--- src/rtl/mem_preload_dump.sv ---
// Preload/dump engine beside the CPU: streams bytes into RAM, then replays RAM
// words and the register file as a handshaked word stream while holding the CPU.
module mem_preload_dump #(
    parameter int ADDR_W     = 8,
    parameter int WORD_BYTES = 4,
    parameter int NUM_REGS   = 16,
    parameter int REG_SEL_W  = 4
) (
    input  logic                    clk,
    input  logic                    clr,
    input  logic                    start_load,
    input  logic                    start_dump,
    input  logic [ADDR_W-1:0]       dump_end_addr,
    input  logic                    in_valid,
    input  logic [7:0]              in_data,
    input  logic                    in_last,
    output logic                    in_ready,
    output logic [ADDR_W-1:0]       mem_addr,
    output logic                    mem_we,
    output logic [7:0]              mem_wdata,
    input  logic [7:0]              mem_rdata,
    output logic [REG_SEL_W-1:0]    reg_sel,
    input  logic [31:0]             reg_data,
    output logic                    out_valid,
    output logic [WORD_BYTES*8-1:0] out_data,
    output logic [ADDR_W-1:0]       out_addr,
    output logic                    out_is_reg,
    input  logic                    out_ready,
    output logic                    word_done,
    output logic [WORD_BYTES*8-1:0] load_word,
    output logic                    busy,
    output logic                    cpu_hold,
    output logic                    done
);

    localparam int WORD_W = WORD_BYTES * 8;
    localparam int CNT_W  = (WORD_BYTES > 1) ? $clog2(WORD_BYTES) : 1;

    localparam logic [CNT_W-1:0]     LAST_LANE  = CNT_W'(WORD_BYTES - 1);
    localparam logic [ADDR_W-1:0]    ALIGN_MASK = ADDR_W'(WORD_BYTES - 1);
    localparam logic [ADDR_W-1:0]    WORD_STEP  = ADDR_W'(WORD_BYTES);
    localparam logic [REG_SEL_W-1:0] LAST_REG   = REG_SEL_W'(NUM_REGS - 1);

    typedef enum logic [2:0] {
        IDLE, LOAD, DUMP_RD, DUMP_WAIT, DUMP_OUT, REG_RD, REG_OUT, DONE
    } state_t;

    state_t                state;
    state_t                state_nxt;
    logic [ADDR_W-1:0]     ptr;
    logic [CNT_W-1:0]      lane;
    logic [WORD_W-1:0]     lbuf;
    logic [REG_SEL_W-1:0]  idx;
    logic                  accept;
    logic                  load_exit;
    logic [ADDR_W-1:0]     end_base;

    // Byte k of a word lands in the most-significant free byte (big-endian).
    function automatic logic [WORD_W-1:0] set_lane(input logic [WORD_W-1:0] w,
                                                   input logic [CNT_W-1:0]  k,
                                                   input logic [7:0]        b);
        logic [WORD_W-1:0] r;
        r = w;
        for (int i = 0; i < WORD_BYTES; i++) begin
            if (k == CNT_W'(i)) begin
                r[8*(WORD_BYTES-1-i) +: 8] = b;
            end
        end
        return r;
    endfunction

    assign accept    = (state == LOAD) && in_valid;
    assign load_exit = accept && (in_last || (ptr == '1));
    assign end_base  = dump_end_addr & ~ALIGN_MASK;

    always_ff @(posedge clk or posedge clr) begin
        if (clr) begin
            state <= IDLE;
        end else begin
            state <= state_nxt;
        end
    end

    always_comb begin
        state_nxt = state;
        case (state)
            IDLE: begin
                if (start_load) begin
                    state_nxt = LOAD;
                end else if (start_dump) begin
                    state_nxt = DUMP_RD;
                end
            end
            LOAD:      if (load_exit) state_nxt = DONE;
            DUMP_RD:   if (lane == LAST_LANE) state_nxt = DUMP_WAIT;
            DUMP_WAIT: state_nxt = DUMP_OUT;
            DUMP_OUT: begin
                if (out_ready) begin
                    state_nxt = (ptr == end_base) ? REG_RD : DUMP_RD;
                end
            end
            REG_RD:    state_nxt = REG_OUT;
            REG_OUT: begin
                if (out_ready) begin
                    state_nxt = (idx == LAST_REG) ? DONE : REG_RD;
                end
            end
            DONE:      state_nxt = IDLE;
            default:   state_nxt = IDLE;
        endcase
    end

    always_comb begin
        in_ready   = 1'b0;
        mem_addr   = '0;
        mem_we     = 1'b0;
        mem_wdata  = 8'h00;
        reg_sel    = '0;
        out_valid  = 1'b0;
        out_addr   = '0;
        out_is_reg = 1'b0;
        done       = 1'b0;
        case (state)
            LOAD: begin
                in_ready  = 1'b1;
                mem_addr  = ptr;
                mem_we    = in_valid;
                mem_wdata = in_valid ? in_data : 8'h00;
            end
            DUMP_RD:  mem_addr = ptr + ADDR_W'(lane);
            DUMP_OUT: begin
                out_valid = 1'b1;
                out_addr  = ptr;
            end
            REG_RD:   reg_sel = idx;
            REG_OUT: begin
                out_valid  = 1'b1;
                out_is_reg = 1'b1;
                out_addr   = ADDR_W'(idx);
            end
            DONE:     done = 1'b1;
            default: ;
        endcase
    end

    assign busy     = (state != IDLE);
    assign cpu_hold = busy;

    // ptr is the write pointer during load and the word base during dump;
    // lane counts bytes within the current word in both directions.
    always_ff @(posedge clk or posedge clr) begin
        if (clr) begin
            ptr       <= '0;
            lane      <= '0;
            lbuf      <= '0;
            idx       <= '0;
            out_data  <= '0;
            word_done <= 1'b0;
            load_word <= '0;
        end else begin
            word_done <= 1'b0;
            case (state)
                IDLE: begin
                    if (start_load || start_dump) begin
                        ptr  <= '0;
                        lane <= '0;
                        lbuf <= '0;
                    end
                end
                LOAD: begin
                    if (accept) begin
                        ptr <= ptr + 1'b1;
                        if ((lane == LAST_LANE) || load_exit) begin
                            word_done <= 1'b1;
                            load_word <= set_lane(lbuf, lane, in_data);
                            lbuf      <= '0;
                            lane      <= '0;
                        end else begin
                            lbuf <= set_lane(lbuf, lane, in_data);
                            lane <= lane + 1'b1;
                        end
                    end
                end
                DUMP_RD: begin
                    if (lane != '0) begin
                        out_data <= set_lane(out_data, lane - 1'b1, mem_rdata);
                    end
                    lane <= (lane == LAST_LANE) ? '0 : lane + 1'b1;
                end
                DUMP_WAIT: out_data <= set_lane(out_data, LAST_LANE, mem_rdata);
                DUMP_OUT: begin
                    if (out_ready) begin
                        if (ptr == end_base) begin
                            idx <= '0;
                        end else begin
                            ptr <= ptr + WORD_STEP;
                        end
                    end
                end
                REG_RD:  out_data <= WORD_W'(reg_data);
                REG_OUT: begin
                    if (out_ready && (idx != LAST_REG)) begin
                        idx <= idx + 1'b1;
                    end
                end
                default: ;
            endcase
        end
    end

endmodule

--- config.mk ---
export PLATFORM = asap7
export DESIGN_NAME = mem_preload_dump
export DESIGN_NICKNAME = d
export VERILOG_FILES = /design/src/rtl/mem_preload_dump.sv
export SDC_FILE = /design/constraint.sdc
export NUM_CORES = 1
export LEC_CHECK = 0
export ABC_CLOCK_PERIOD_IN_PS = 321
export BUFFER_PORTS_ARGS = -buffer_cell BUFx2_ASAP7_75t_R
export CORE_MARGIN = 2
export CORE_UTILIZATION = 35
export CORNER = BC
export CTS_BUF_LIST = BUFx16f_ASAP7_75t_R
export DETAILED_ROUTE_END_ITERATION = 12
export GPL_TIMING_DRIVEN = 1
export PLACE_DENSITY = 0.65
export RECOVER_POWER = 25
export SETUP_SLACK_MARGIN = 10.0
export SLEW_MARGIN = 25
export SYNTH_ARGS = -nofsm -noshare
export SYNTH_HDL_FRONTEND = slang
export SYNTH_SLANG_ARGS = --single-unit
--- constraint.sdc ---
# times in ps, capacitances in fF
create_clock -name clk -period 321 [get_ports clk]
set_input_delay 48.15 -clock clk [delete_from_list [all_inputs] [get_ports clk]]
set_output_delay 48.15 -clock clk [all_outputs]
set_load 2 [all_outputs]
--- asap7_excerpts/config.mk ---
# Excerpt of asap7/config.mk
# The design's config.mk overrides what is set with ?=.
export DONT_USE_CELLS          = *x1p*_ASAP7* *xp*_ASAP7*
export DONT_USE_CELLS          += SDF* ICG*
export PLACE_DENSITY ?= 0.60
export MIN_ROUTING_LAYER       ?= M2
export MIN_CLK_ROUTING_LAYER   ?= M4
export MAX_ROUTING_LAYER       ?= M7
--- asap7_excerpts/tech.lef ---
# Excerpt of asap7/lef/asap7_tech_1x_201209.lef
LAYER M2
  TYPE ROUTING ;
  DIRECTION HORIZONTAL ;
  WIDTH 0.018 ;
  PITCH 0.045 0.036 ;
END M2
LAYER M3
  TYPE ROUTING ;
  DIRECTION VERTICAL ;
  PITCH 0.036 ;
  WIDTH 0.018 ;
END M3
LAYER M4
  TYPE ROUTING ;
  DIRECTION HORIZONTAL ;
  PITCH 0.048 ;
  WIDTH 0.024 ;
END M4
LAYER M5
  TYPE ROUTING ;
  DIRECTION VERTICAL ;
  PITCH 0.048 ;
  WIDTH 0.024 ;
END M5
LAYER M6
  TYPE ROUTING ;
  DIRECTION HORIZONTAL ;
  PITCH 0.064 ;
  WIDTH 0.032 ;
END M6
LAYER M7
  TYPE ROUTING ;
  DIRECTION VERTICAL ;
  PITCH 0.064 ;
  WIDTH 0.032 ;
  TYPE ROUTING ;
  DIRECTION VERTICAL ;
END M7
# Excerpt of asap7/lef/asap7sc7p5t_28_R_1x_220121a.lef
SITE asap7sc7p5t
  CLASS CORE ;
  SIZE 0.054 BY 0.270 ;
END asap7sc7p5t
--- asap7_excerpts/setRC.tcl ---
# Excerpt of asap7/setRC.tcl
# Resistance in kohm and capacitance in fF, per um of wire. Final timing uses extracted values instead.
set_layer_rc -layer M2 -resistance 4.62311E-02 -capacitance 1.84542E-01
set_layer_rc -layer M3 -resistance 3.63251E-02 -capacitance 1.53955E-01
set_layer_rc -layer M4 -resistance 2.03083E-02 -capacitance 1.89434E-01
set_layer_rc -layer M5 -resistance 1.93005E-02 -capacitance 1.71593E-01
set_layer_rc -layer M6 -resistance 1.18619E-02 -capacitance 1.76146E-01
set_layer_rc -layer M7 -resistance 1.25311E-02 -capacitance 1.47030E-01
set_wire_rc -signal -resistance 3.23151E-02 -capacitance 1.73323E-01
set_wire_rc -clock -resistance 5.13971E-02 -capacitance 1.44549E-01
--- asap7_excerpts/cells.lib ---
/* Parts of the Liberty data used for synthesis and timing (excerpt, values as in the source).
   Cells: for some kinds of gate, the type with the most total area after synthesis of the first
   run. It also covers part of the worst setup path after layout of the first run. Some of that
   path's arcs have their delay table, in full. The other tables are samples, cut to their first
   index points. All files have the units and conditions of the first. Other cells, attributes and
   tables are omitted. */
/* asap7/lib/NLDM/asap7sc7p5t_AO_RVT_FF_nldm_211120.lib.gz */
library (asap7sc7p5t_AO_RVT_FF_nldm_211120) {
  delay_model : table_lookup;
  capacitive_load_unit (1,ff);
  leakage_power_unit : "1pW";
  time_unit : "1ps";
  voltage_unit : "1V";
  input_threshold_pct_fall : 50;
  input_threshold_pct_rise : 50;
  nom_temperature : 0;
  nom_voltage : 0.77;
  output_threshold_pct_fall : 50;
  output_threshold_pct_rise : 50;
  slew_lower_threshold_pct_fall : 10;
  slew_lower_threshold_pct_rise : 10;
  slew_upper_threshold_pct_fall : 90;
  slew_upper_threshold_pct_rise : 90;
  operating_conditions (PVT_0P77V_0C) {
    process : 1;
    temperature : 0;
    voltage : 0.77;
  }
  cell (AO21x1_ASAP7_75t_R) {
    area : 0.08748;
    leakage_power () {
      value : 82.0151;
    }
    pin (Y) {
      direction : output;
      function : "(A1 * A2) + (B)";
    }
    pin (A1) {
      direction : input;
      capacitance : 0.620008;
      rise_capacitance : 0.620008;
      fall_capacitance : 0.611597;
    }
    pin (A2) {
      direction : input;
      capacitance : 0.634173;
      rise_capacitance : 0.634173;
      fall_capacitance : 0.634001;
    }
    pin (B) {
      direction : input;
      capacitance : 0.634463;
      rise_capacitance : 0.626818;
      fall_capacitance : 0.634463;
    }
  }
}
/* asap7/lib/NLDM/asap7sc7p5t_INVBUF_RVT_FF_nldm_220122.lib.gz */
library (asap7sc7p5t_INVBUF_RVT_FF_nldm_211120) {
  cell (INVx1_ASAP7_75t_R) {
    area : 0.04374;
    leakage_power () {
      value : 32.6162;
    }
    pin (Y) {
      direction : output;
      function : "!A";
    }
    pin (A) {
      direction : input;
      capacitance : 0.683716;
      rise_capacitance : 0.683678;
      fall_capacitance : 0.683716;
    }
  }
}
/* asap7/lib/NLDM/asap7sc7p5t_OA_RVT_FF_nldm_211120.lib.gz */
library (asap7sc7p5t_OA_RVT_FF_nldm_211120) {
  power_lut_template (power_template_7x7_x1) {
    variable_1 : input_transition_time;
    variable_2 : total_output_net_capacitance;
  }
  cell (OA21x2_ASAP7_75t_R) {
    area : 0.10206;
    leakage_power () {
      value : 118.393;
    }
    pin (Y) {
      direction : output;
      function : "(A1 * B) + (A2 * B)";
      internal_power () {
        related_pin : "B";
        when : "(!A1 * A2)";
        rise_power (power_template_7x7_x1) {
          index_1 ("5, 10, 20");
          index_2 ("1.44, 2.88, 5.76");
          values ( \
            "0.2211, 0.231332, 0.242734", \
            "0.215092, 0.224645, 0.236653", \
            "0.210249, 0.217085, 0.221296" \
          );
        }
      }
    }
    pin (A1) {
      direction : input;
      capacitance : 0.618357;
      rise_capacitance : 0.61012;
      fall_capacitance : 0.618357;
    }
    pin (A2) {
      direction : input;
      capacitance : 0.64849;
      rise_capacitance : 0.64849;
      fall_capacitance : 0.648421;
    }
    pin (B) {
      direction : input;
      capacitance : 0.636321;
      rise_capacitance : 0.636321;
      fall_capacitance : 0.629252;
    }
  }
}
/* asap7/lib/NLDM/asap7sc7p5t_SIMPLE_RVT_FF_nldm_211120.lib.gz */
library (asap7sc7p5t_SIMPLE_RVT_FF_nldm_250407) {
  lu_table_template (delay_template_7x7) {
    variable_1 : input_net_transition;
    variable_2 : total_output_net_capacitance;
  }
  cell (NOR2x1_ASAP7_75t_R) {
    area : 0.08748;
    cell_leakage_power : 45.8729;
    leakage_power () {
      value : 45.8729;
    }
    pin (Y) {
      direction : output;
      function : "(!A * !B)";
    }
    pin (A) {
      direction : input;
      capacitance : 1.08944;
      rise_capacitance : 1.05275;
      fall_capacitance : 1.08944;
    }
    pin (B) {
      direction : input;
      capacitance : 1.10419;
      rise_capacitance : 1.10419;
      fall_capacitance : 1.10223;
    }
  }
  cell (OR3x1_ASAP7_75t_R) {
    area : 0.08748;
    pin (Y) {
      direction : output;
      function : "(A) + (B) + (C)";
      timing () {
        related_pin : "A";
        timing_sense : positive_unate;
        timing_type : combinational;
        cell_fall (delay_template_7x7) {
          index_1 ("5, 10, 20, 40, 80, 160, 320");
          index_2 ("0.72, 1.44, 2.88, 5.76, 11.52, 23.04, 46.08");
          values ( \
            "17.9991, 20.5635, 24.8166, 32.2026, 45.8747, 72.5993, 125.823", \
            "19.2306, 21.7854, 26.045, 33.4353, 47.1098, 73.841, 127.065", \
            "22.079, 24.6317, 28.8915, 36.2849, 49.9621, 76.7037, 129.928", \
            "26.5332, 29.1725, 33.542, 41.0852, 54.8386, 81.5859, 134.822", \
            "33.1559, 35.8486, 40.2492, 47.8224, 61.7935, 88.764, 142.04", \
            "43.2044, 46.103, 50.6897, 58.3465, 72.2511, 99.2284, 152.798", \
            "59.3552, 62.4705, 67.4788, 75.4555, 89.3861, 116.242, 169.615" \
          );
        }
      }
    }
    pin (A) {
      direction : input;
      capacitance : 0.653695;
      rise_capacitance : 0.653695;
      fall_capacitance : 0.652467;
    }
    pin (B) {
      direction : input;
      capacitance : 0.613187;
      rise_capacitance : 0.60146;
      fall_capacitance : 0.613187;
    }
    pin (C) {
      direction : input;
      capacitance : 0.646268;
      rise_capacitance : 0.633163;
      fall_capacitance : 0.646268;
    }
  }
}
/* asap7/lib/NLDM/asap7sc7p5t_SEQ_RVT_FF_nldm_220123.lib */
library (asap7sc7p5t_SEQ_RVT_FF_nldm_220123) {
  lu_table_template (delay_template_7x7) {
    variable_1 : input_net_transition;
    variable_2 : total_output_net_capacitance;
  }
  power_lut_template (passive_power_template_7x1) {
    variable_1 : input_transition_time;
  }
  cell (DFFASRHQNx1_ASAP7_75t_R) {
    area : 0.37908;
    leakage_power () {
      value : 190.671;
    }
    pin (QN) {
      direction : output;
      function : "IQN";
      timing () {
        related_pin : "CLK";
        timing_sense : non_unate;
        timing_type : rising_edge;
        cell_fall (delay_template_7x7) {
          index_1 ("5, 10, 20, 40, 80, 160, 320");
          index_2 ("0.72, 1.44, 2.88, 5.76, 11.52, 23.04, 46.08");
          values ( \
            "36.5224, 40.4407, 46.7566, 56.3899, 71.9257, 99.6584, 153.253", \
            "38.0546, 41.9779, 48.2945, 57.9249, 73.4601, 101.169, 154.744", \
            "40.8568, 44.7739, 51.0991, 60.73, 76.2625, 103.966, 157.508", \
            "45.0069, 48.9207, 55.2367, 64.8754, 80.4174, 108.155, 161.747", \
            "50.5199, 54.4289, 60.7485, 70.3828, 85.9414, 113.695, 167.257", \
            "57.7569, 61.6462, 67.9493, 77.5765, 93.1119, 120.851, 174.49", \
            "66.8251, 70.6945, 76.9778, 86.5942, 102.135, 129.85, 183.41" \
          );
        }
      }
    }
    pin (CLK) {
      direction : input;
      capacitance : 0.503152;
      rise_capacitance : 0.503152;
      fall_capacitance : 0.502958;
      internal_power () {
        when : "(!D * !RESETN * !SETN * !QN)";
        rise_power (passive_power_template_7x1) {
          index_1 ("5, 10, 20");
          values ( \
            "0.3345, 0.32966, 0.324972" \
          );
        }
      }
    }
    pin (D) {
      direction : input;
      capacitance : 0.623429;
      rise_capacitance : 0.623429;
      fall_capacitance : 0.620511;
    }
    pin (RESETN) {
      direction : input;
      capacitance : 0.802909;
      rise_capacitance : 0.802909;
      fall_capacitance : 0.800303;
    }
    pin (SETN) {
      direction : input;
      capacitance : 1.16446;
      rise_capacitance : 1.16211;
      fall_capacitance : 1.16446;
    }
    ff (IQN,IQNN) {
      clear : "!SETN";
      clocked_on : "CLK";
      next_state : "!D";
      preset : "!RESETN";
    }
  }
}
-- The excerpt's cells in the synthesized netlist of the first run
- instances and area (cell ; number ; total area (µm²)):
    DFFASRHQNx1 ; 114 ; 43.215
    OA21x2 ; 74 ; 7.552
    NOR2x1 ; 58 ; 5.074
    INVx1 ; 106 ; 4.636
    AO21x1 ; 51 ; 4.461
    OR3x1 ; 37 ; 3.237
    types not in the excerpt (38) ; 273 ; 29.029
    total ; 713 ; 97.205

-- Slew, load and delay along the final worst setup path of the first run
Extracted parasitics: loads include the wires, and delays are computed at the effective capacitance, not at the whole load.
- kind: register to output
- launch clock arrival: 47.1 ps
- arc by arc (cell ; timing arc ; edge in and out ; input wire delay (ps) ; slew at the input (ps) ; load (fF) ; cell delay (ps)):
    DFFASRHQNx1 ; CLK -> QN ; rise -> fall ; 0.0 ; 9.9 ; 11.82 ; 73.2
    OR3x1 ; A -> Y ; fall -> fall ; 1.8 ; 72.2 ; 2.68 ; 38.2
    OR2x2 ; B -> Y ; fall -> fall ; 0.4 ; 19.8 ; 3.77 ; 24.2
    OR3x1 ; C -> Y ; fall -> fall ; 0.4 ; 15.3 ; 0.79 ; 21.8
    AO21x1 ; A2 -> Y ; fall -> fall ; 0.1 ; 10.0 ; 0.73 ; 14.9
    AO21x1 ; A2 -> Y ; fall -> fall ; 0.1 ; 8.1 ; 0.74 ; 14.4
    BUFx2 ; A -> Y ; fall -> fall ; 0.1 ; 7.5 ; 2.36 ; 15.5
- arrival time: 252.3 ps
- data required time: 272.9 ps
- setup slack: 20.6 ps

==> qor.yml, run 1 <==
status: "completed"
m2Wirelength_um: 935
htreeDepth: 4
wire_per_inst_um: 2.28
ys_async_sr_fraction: 1.00
fin_nets: 1043
ys_warn_count: 1
vias: 7609
area_delta_synth_final_pct: 26.2
fmax_ghz: 3.33
start_kind: "flip-flop"
grt_pass1_wl_um: 3840
grtUsagem2: 0.155
ys_seq_elements: 114
drc: 0
rsz0062_at_grt: "no"
slew_headroom: 0.140
syn-cell-area_um2: 97.2
avgSynthCellArea_um2: 0.136
use_m3: 0.130
grt_pass1_vias: 6729
die_width_um: 20.7
coreArea_um2: 273
fin_worst_skew_ps: 4.73
grt_remaining_overflow: 0
cts_buffers: 17
ios: 163
antenna_left: 0
gp_congestion: 0.557
diodes: 0
die_y_um: 20.7
grt_usage: 0.0707
firstDrtPassIters: 4
m3WireLength_um: 1140
vdd_drop_max_mv: 10.1
crit_fanout: 11
yosysSeqAreaShare: 0.445
crit_type: "reg2out"
clkTransAtPathRegs_ps: 10
insertion_delay_ps: 47
final_core_util: 0.449
arrival_ps: 252
crit_required_ps: 273
die_area_um2: 427
busiest_layer: "M2"
synth_cell_type_count: 44
hold_class: "in2reg"
leakagePower_nw: 62.2
slew_viol_final: 0
synthFlopType: "DFFASRHQNx1"
drive_gt1_frac: 0.369
rows: 61
finalSetupViolations: 0
clock_sinks: 114
period_needed_ps: 300
power.density_nw_per_um2: 25800
io_buffers: 160
wirelength_um: 2540
grt_start_max_net_pins: 115
start_util: 0.356
hold_viol: 0
cts_tree: "built"
final_common_cell: "BUFx2"
max_cap_violations: 0
final.period_utilization: 0.936
cp-end-kind: "primary output"
worst_pin_slew_ps: 275
clockBufferDepth: 2
viasPerCell: 6.83
fin_setup_tns_ps: 0
synthCells: 713
place_hpwl_um: 1860
cts.root.buffer_cell: "BUFx16f"
grt_use_m4: 0.0293
first_iter_violations: 225
layout_common_cells: "BUFx2 (162), DFFASRHQNx1 (114), TIEHIx1 (114), INVx1 (105), OA21x2 (74)"
dr_wl_m4_um: 276
-- worst max-delay path, cell delays in order, from the launching register on --
cell,delay [ps]
DFFASRHQNx1,73
OR3x1,38
OR2x2,24
OR3x1,22
AO21x1,15
AO21x1,14
BUFx2,16
-- state kept, by name (all words and copies together) (netlist names) --
signal	count
state	3
lbuf	32
word_done	1
idx	4
load_word	32
ptr	8
out_data	32
lane	2
-- where the power goes --
group	internal, mW	leakage [nW]	switching, mW
registers	0.733	12.7	0.105
clock network	0.516	6.70	0.316
logic	0.687	42.8	0.811
-- logic make-up after synthesis --
logic type,count (synthesis),share of synthesized area
buffers and inverters,155,0.0901
other,1,0.000450
AOI/OAI and AO/OA,211,0.243
and+or+nand+nor,227,0.213
adders and majority gates,1,0.00210
DFF,114,0.445
xor gates and xnor gates,4,0.00675
-- layer usage --
metal	share of wire	up-vias
M1	-	2819
M5	0.074	2
M3	0.45	516
M7	0	-
M4	0.11	158
M6	0	0
M2	0.37	4114
-- area by class of cell --
cell class	count	area, µm²
Tie cell	114	4.99
Clock inverter	15	2.10
Timing Repair Buffer	178	13.2
Fill cell	1452	150
Multi-Input combinational cell	443	45.2
Clock buffer	17	5.45
Tap cell	122	3.56
Inverter	111	5.00
Sequential cell	114	43.2
-- repair_timing --
action	4_1_cts	5_1_grt
hold buffers	0	0
setup buffers	2	1
resized for setup	0	2
pin swaps	0	0
setup endpoints to repair	2	2
cloned	0	0
-- stage by stage --
stage	cell area [µm²]	setup WS [ps]	power [mW]	hold slack, ps	cells
5_1_grt	123	11.4	3.28	13.6	1114
3_5_place_dp	115	54.6	2.35	41.9	1078
2_1_floorplan	102	44.2	2.02	40.5	826
3_3_place_gp	115	53.2	2.34	41.8	1078
4_1_cts	123	10.5	3.19	12.5	1112
6_report	123	20.6	3.17	15.6	1114
-- cell usage after synthesis, types with 11 or more instances --
| cell | instances | share of area |
|---|---|---|
| AND2x2 | 21 | 0.019 |
| AO21x1 | 51 | 0.046 |
| OAI21x1 | 11 | 0.013 |
| AO22x1 | 25 | 0.034 |
| OA21x2 | 74 | 0.078 |
| NOR2x1 | 58 | 0.052 |
| OR3x1 | 37 | 0.033 |
| AND3x1 | 35 | 0.031 |
| OR2x2 | 32 | 0.029 |
| NAND2x1 | 23 | 0.021 |
| DFFASRHQNx1 | 114 | 0.44 |
| BUFx2 | 32 | 0.024 |
| AO221x1 | 20 | 0.030 |
| INVx1 | 106 | 0.048 |
-- final timing paths --
path                              start           end  slack [ps]  cells past startpoint
hold reg to reg                 lbuf[4]       lbuf[4]          42                      1
max in group asynchronous           clr        ptr[7]         111                      4
min in group asynchronous           clr  out_data[12]          41                      3
setup reg to reg               state[0]  load_word[7]          46                      5
setup / recovery                 ptr[2]   mem_addr[7]          21                      6
hold / removal             reg_data[27]  out_data[27]          16                      2
Power figures use the tool's default switching activity.
==> inputs of run 2 (changes only) <==
- CORE_MARGIN: 2 -> default
- CTS_BUF_LIST: BUFx16f_ASAP7_75t_R -> BUFx2_ASAP7_75t_R BUFx4_ASAP7_75t_R BUFx8_ASAP7_75t_R
- PLACE_DENSITY: 0.65 -> default
==> qor.yml, run 2 (synthesis results as in run 1) <==
stdcell_area_um2: 120  # was 123 µm²
power.density_nw_per_um2: 23700  # was 25800 nW/µm²
crit_buf_inv: 2  # was 1
final_common_cell: "BUFx2"  # unchanged
slowest_stage: "DFFASRHQNx1"  # unchanged
hold_path_depth: 2  # unchanged
vdd_drop_max_mv: 8.41  # was 10.1 mV
hold_viol: 0  # unchanged
firstDrtPassIters: 4  # unchanged
first_iter_violations: 190  # was 225
cts_tree: "built"  # unchanged
cp_cell_sequence: "INVx2, FAx1, OR3x1, OR2x2, OR3x1, AO21x1, AO21x1, BUFx2"  # was OR3x1, OR2x2, OR3x1, AO21x1, AO21x1, BUFx2
final_core_util: 0.440  # was 0.449
gp_congestion: 0.544  # was 0.557
grt_pass1_wl_um: 3620  # was 3840 µm
insertion_delay_ps: 59  # was 47 ps
die_y_um: 18.7  # was 20.7 µm
fin_ws_ps: 16.2  # was 20.6 ps
dr_wl_m4_um: 214  # was 276 µm
antenna_left: 0  # unchanged
worst_path_largest_cell_delay_ps: 47  # was 73 ps
rsz0062_at_grt: "yes"  # was no
final.period_utilization: 0.949  # was 0.936
reg.largest.list: "lbuf x32, load_word x32, out_data x32"  # unchanged
layout_common_cells: "BUFx2 (167), DFFASRHQNx1 (114), TIEHIx1 (114), INVx1 (104), OA21x2 (74)"  # was BUFx2 (162), DFFASRHQNx1 (114), TIEHIx1 (114), INVx1 (105), OA21x2 (74)
start_util: 0.355  # was 0.356
leakagePower_nw: 59.9  # was 62.2 nW
viasPerCell: 6.80  # was 6.83
place_hpwl_um: 1720  # was 1860 µm
hold_class: "in2reg"  # unchanged
fin_worst_skew_ps: 3.90  # was 4.73 ps
status: "finished with violations"  # was completed
wirelength_um: 2430  # was 2540 µm
finalSetupViolations: 0  # unchanged
period_needed_ps: 305  # was 300 ps
die_width_um: 18.7  # was 20.7 µm
worstRegToRegCells: 6  # was 5
vias: 7642  # was 7609
fin_setup_tns_ps: 0  # unchanged
place_ws_ps: 38.2  # was 54.6 ps
wire_per_inst_um: 2.16  # was 2.28 µm
cts.root.buffer_cell: "BUFx4"  # was BUFx16f
grt_pass1_vias: 6881  # was 6729
die_area_um2: 348  # was 427 µm²
drc: 0  # unchanged
fin_nets: 1053  # was 1043
io_buffers: 160  # unchanged
slew_viol_final: 115  # was 0
crit_fanout: 4  # was 11
crit_start: "ptr[1]"  # was ptr[2]
r2r-end: "load_word[4]"  # was load_word[7]
path_delay_family: "simple AND/OR/NAND/NOR gates"  # unchanged
coreArea_um2: 274  # was 273 µm²
crit_required_ps: 273  # about the same
crit_type: "reg2out"  # unchanged
arrival_ps: 257  # was 252 ps
rows: 61  # unchanged
clkTransAtPathRegs_ps: 13  # was 10 ps
clockBufferDepth: 2  # unchanged
placed_area_um2: 115  # unchanged
cp-end-kind: "primary output"  # unchanged
start_kind: "flip-flop"  # unchanged
m3WireLength_um: 1130  # was 1140 µm
grt_usage: 0.0829  # was 0.0707
grt_start_max_net_pins: 115  # unchanged
slew_headroom: -0.230  # was 0.140
stdcell_count: 1124  # was 1114
worst_pin_slew_ps: 394  # was 275 ps
failed_checks: "capacitance limit, slew limit"
fmax_ghz: 3.28  # was 3.33 GHz
diodes: 0  # unchanged
cts_buffers: 17  # unchanged
grt_remaining_overflow: 0  # unchanged
ff2ff_setup_slack_ps: 68  # was 46 ps
min_to: "out_data[30]"  # was out_data[27]
r2r-start: "state[0]"  # unchanged
drive_gt1_frac: 0.377  # was 0.369
area_delta_synth_final_pct: 24.0  # was 26.2%
fin_hold_ws_ps: 4.30  # was 15.6 ps
m2Wirelength_um: 952  # was 935 µm
hold_start: "reg_data[30]"  # was reg_data[27]
max_cap_violations: 1  # was 0
clock_sinks: 114  # unchanged
totalPowerFinal_mw: 2.86  # was 3.17 mW
htreeDepth: 4  # unchanged
ios: 163  # unchanged
place_inst: 1078  # unchanged
## run 2: cell types whose count changed in the layout (fill, tap and decap cells not counted), sizes merged
cell     change
CKINVDC      -2
BUF         +10
INV          +2
## run 2: worst max-delay path by stage
| stage | depth (start not counted) | end | slack [ps] |
|---|---|---|---|
| 2_1_floorplan | 9 | mem_addr[7] | 44 |
| 3_3_place_gp | 8 | mem_addr[7] | 38 |
| 3_5_place_dp | 8 | mem_addr[7] | 38 |
| 4_1_cts | 8 | mem_addr[7] | 11 |
| 5_1_grt | 8 | mem_addr[7] | 7 |
| 6_report | 8 | mem_addr[7] | 16 |
## run 2: area by class of cell
class / instances / area [µm²]
clock buffer: 17 / 2.90
clock inverter: 15 / 1.53
fill: 1493 / 153
inverter: 111 / 5.02
multi-input combinational: 443 / 45.2
sequential: 114 / 43.2
tap: 122 / 3.56
tie: 114 / 4.99
timing repair buffer: 188 / 14.1
## run 2: what timing repair did
action / in CTS / in global routing
hold buffers: 0 / 6
pin swaps: 1 / 1
endpoints found under the hold margin: 0 / 6
setup endpoints to repair: 5 / 8
gates resized for setup: 3 / 1
setup buffers: 4 / 4
## run 2: worst reg2reg max path: cells and delay by family (launching register included)
kind | cells | stage delay, ps
and+or+nand+nor | 1 | 51
buffers and inverters | 3 | 69
AOI/OAI and AO/OA | 2 | 74
DFF | 1 | 45
## run 2: power breakdown
| group | internal (mW) | total [mW] | switching [mW] |
|---|---|---|---|
| logic | 0.695 | 1.52 | 0.827 |
| registers | 0.732 | 0.822 | 0.0901 |
| clock network | 0.263 | 0.516 | 0.253 |
## run 2: layer usage
metal | GRT usage | vias to the layer above | share of wire
M1 | - | 2840 | -
M2 | 0.193 | 4184 | 0.39
M3 | 0.159 | 492 | 0.46
M4 | 0.0250 | 118 | 0.088
M5 | 0.0325 | 4 | 0.056
M6 | 0 | 4 | 0
M7 | 0 | - | 0
==> inputs of run 3 (changes only) <==
- ABC_CLOCK_PERIOD_IN_PS: 321 -> 370
- clock period: 321 -> 370 ps (I/O delays scaled with it)
==> qor.yml, run 3 (synthesis results as in run 1) <==
status: "completed"  # was finished with violations
place_hpwl_um: 1750  # was 1720 µm
die_y_um: 18.7  # unchanged
p_clk_frac: 0.182  # was 0.180
cp_cell_sequence: "NOR2x1, FAx1, OR3x1, OR2x2, OR3x1, AO21x1, AO21x1, BUFx2"  # was INVx2, FAx1, OR3x1, OR2x2, OR3x1, AO21x1, AO21x1, BUFx2
finalSetupViolations: 0  # unchanged
period_needed_ps: 347
htreeDepth: 4  # unchanged
first_iter_violations: 167  # was 190
worst_path_largest_cell_delay_ps: 60  # was 47 ps
viasPerCell: 6.87  # was 6.80
rsz0062_at_grt: "no"  # was yes
start_util: 0.355  # unchanged
power_frac_comb: 0.519  # was 0.532
drive_gt1_frac: 0.363  # was 0.377
reg.largest.list: "lbuf x32, load_word x32, out_data x32"  # unchanged
path_delay_family: "simple AND/OR/NAND/NOR gates"  # unchanged
ios: 163  # unchanged
seqPwrFrac: 0.300  # was 0.287
diodes: 0  # unchanged
leakagePower_nw: 58.5  # was 59.9 nW
power.density_nw_per_um2: 20600  # was 23700 nW/µm²
fin_nets: 1038  # was 1053
wirelength_um: 2420  # was 2430 µm
vdd_drop_max_mv: 7.61  # was 8.41 mV
clock_sinks: 114  # unchanged
antenna_left: 0  # unchanged
firstDrtPassIters: 4  # unchanged
cp-end-kind: "primary output"  # unchanged
die_width_um: 18.7  # unchanged
die_area_um2: 348  # unchanged
hold_viol: 0  # unchanged
gp_congestion: 0.544  # about the same
crit_required_ps: 315  # was 273 ps
slew_viol_final: 0  # was 115
p_sw_mw: 0.994  # was 1.17 mW
final.period_utilization: 0.938
fin_hold_ws_ps: 10.8  # was 4.30 ps
fin_worst_skew_ps: 4.16  # was 3.90 ps
grt_remaining_overflow: 0  # unchanged
crit_type: "reg2out"  # unchanged
max_cap_violations: 0  # was 1
cts_hold_buf: 0  # unchanged
cts_buffers: 17  # unchanged
crit_buf_inv: 1  # was 2
drc: 0  # unchanged
p_sw_frac: 0.406  # was 0.409
clkTransAtPathRegs_ps: 13  # about the same
grt_pass1_wl_um: 3660  # was 3620 µm
clockBufferDepth: 2  # unchanged
slew_headroom: 0.116  # was -0.230
coreArea_um2: 274  # unchanged
cts_tree: "built"  # unchanged
layout_common_cells: "BUFx2 (162), DFFASRHQNx1 (114), TIEHIx1 (114), INVx1 (106), OA21x2 (74)"  # was BUFx2 (167), DFFASRHQNx1 (114), TIEHIx1 (114), INVx1 (104), OA21x2 (74)
crit_fanout: 8  # was 4
start_kind: "flip-flop"  # unchanged
vias: 7614  # was 7642
fin_setup_tns_ps: 0  # unchanged
worst_pin_slew_ps: 283  # was 394 ps
grt_usage: 0.0837  # was 0.0829
totalPowerFinal_mw: 2.45  # was 2.86 mW
area_delta_synth_final_pct: 22.3  # was 24.0%
rows: 61  # unchanged
p_int_mw: 1.46  # was 1.69 mW
grt_pass1_vias: 6900  # was 6881
cts.root.buffer_cell: "BUFx4"  # unchanged
slowest_stage: "DFFASRHQNx1"  # unchanged
fmax_ghz: 2.88
hold_class: "in2reg"  # unchanged
wire_per_inst_um: 2.18  # was 2.16 µm
io_buffers: 160  # unchanged
arrival_ps: 291  # was 257 ps
insertion_delay_ps: 59  # about the same
final_common_cell: "BUFx2"  # unchanged
grt_start_max_net_pins: 45  # was 115
## run 3: per-layer routing
metal,vias up,wire (µm),global-route usage
M6,2,0,0
M7,-,0,0
M2,4204,922,0.195
M4,127,232,0.0270
M1,2809,-,-
M3,470,1130,0.162
M5,2,129,0.0291
## run 3: cell type report
cell class	count	area, µm²
tie cells	114	4.99
repair buffers	173	12.8
inverters	111	4.97
clock buffers	19	3.15
multi-input cells	443	45.2
clock inverters	12	1.02
fillers	1532	155
well taps	122	3.56
flip-flops and latches	114	43.2
## run 3: final timing paths
check                              from      endpoint  depth (start not counted)  slack (ps)
max                              ptr[0]   mem_addr[7]                          8          23
min                        reg_data[26]  out_data[26]                          2          11
max reg2reg                    state[0]  out_data[14]                          5         100
min reg2reg                     lbuf[6]       lbuf[6]                          1          42
max in group asynchronous           clr      lbuf[18]                          3         158
min in group asynchronous           clr  out_data[20]                          2          61
## run 3: what timing repair did
item | in CTS | in global routing
endpoints found under the setup margin | 0 | 2
setup buffers | 0 | 3
gates resized for setup | 0 | 0
## run 3: worst reg2reg max path: stages (launching register included)
cell,delay (ps)
DFFASRHQNx1,73
INVx2,27
AND3x1,68
BUFx3,40
AO221x1,31
OA21x2,16
## run 3: metrics by stage
| step | utilization | std cells | setup slack [ps] | area [µm²] |
|---|---|---|---|---|
| after CTS | 0.433 | 1105 | 14.5 | 119 |
| final | 0.434 | 1108 | 23.1 | 119 |
| after floorplan | - | 826 | 85.8 | 102 |
| after global placement | 0.418 | 1074 | 79.9 | 115 |
| after global routing | 0.434 | 1108 | 13.2 | 119 |
| after detailed placement | 0.418 | 1074 | 79.5 | 115 |
## run 3: power by group through the flow
stage / sequential (mW) / clock (mW) / combinational, mW
detailed placement: 0.744 / 0 / 1.27
floorplan: 0.715 / 0 / 1.04
finish: 0.735 / 0.445 / 1.27
global route: 0.743 / 0.465 / 1.33
CTS: 0.735 / 0.449 / 1.28
global placement: 0.742 / 0 / 1.27
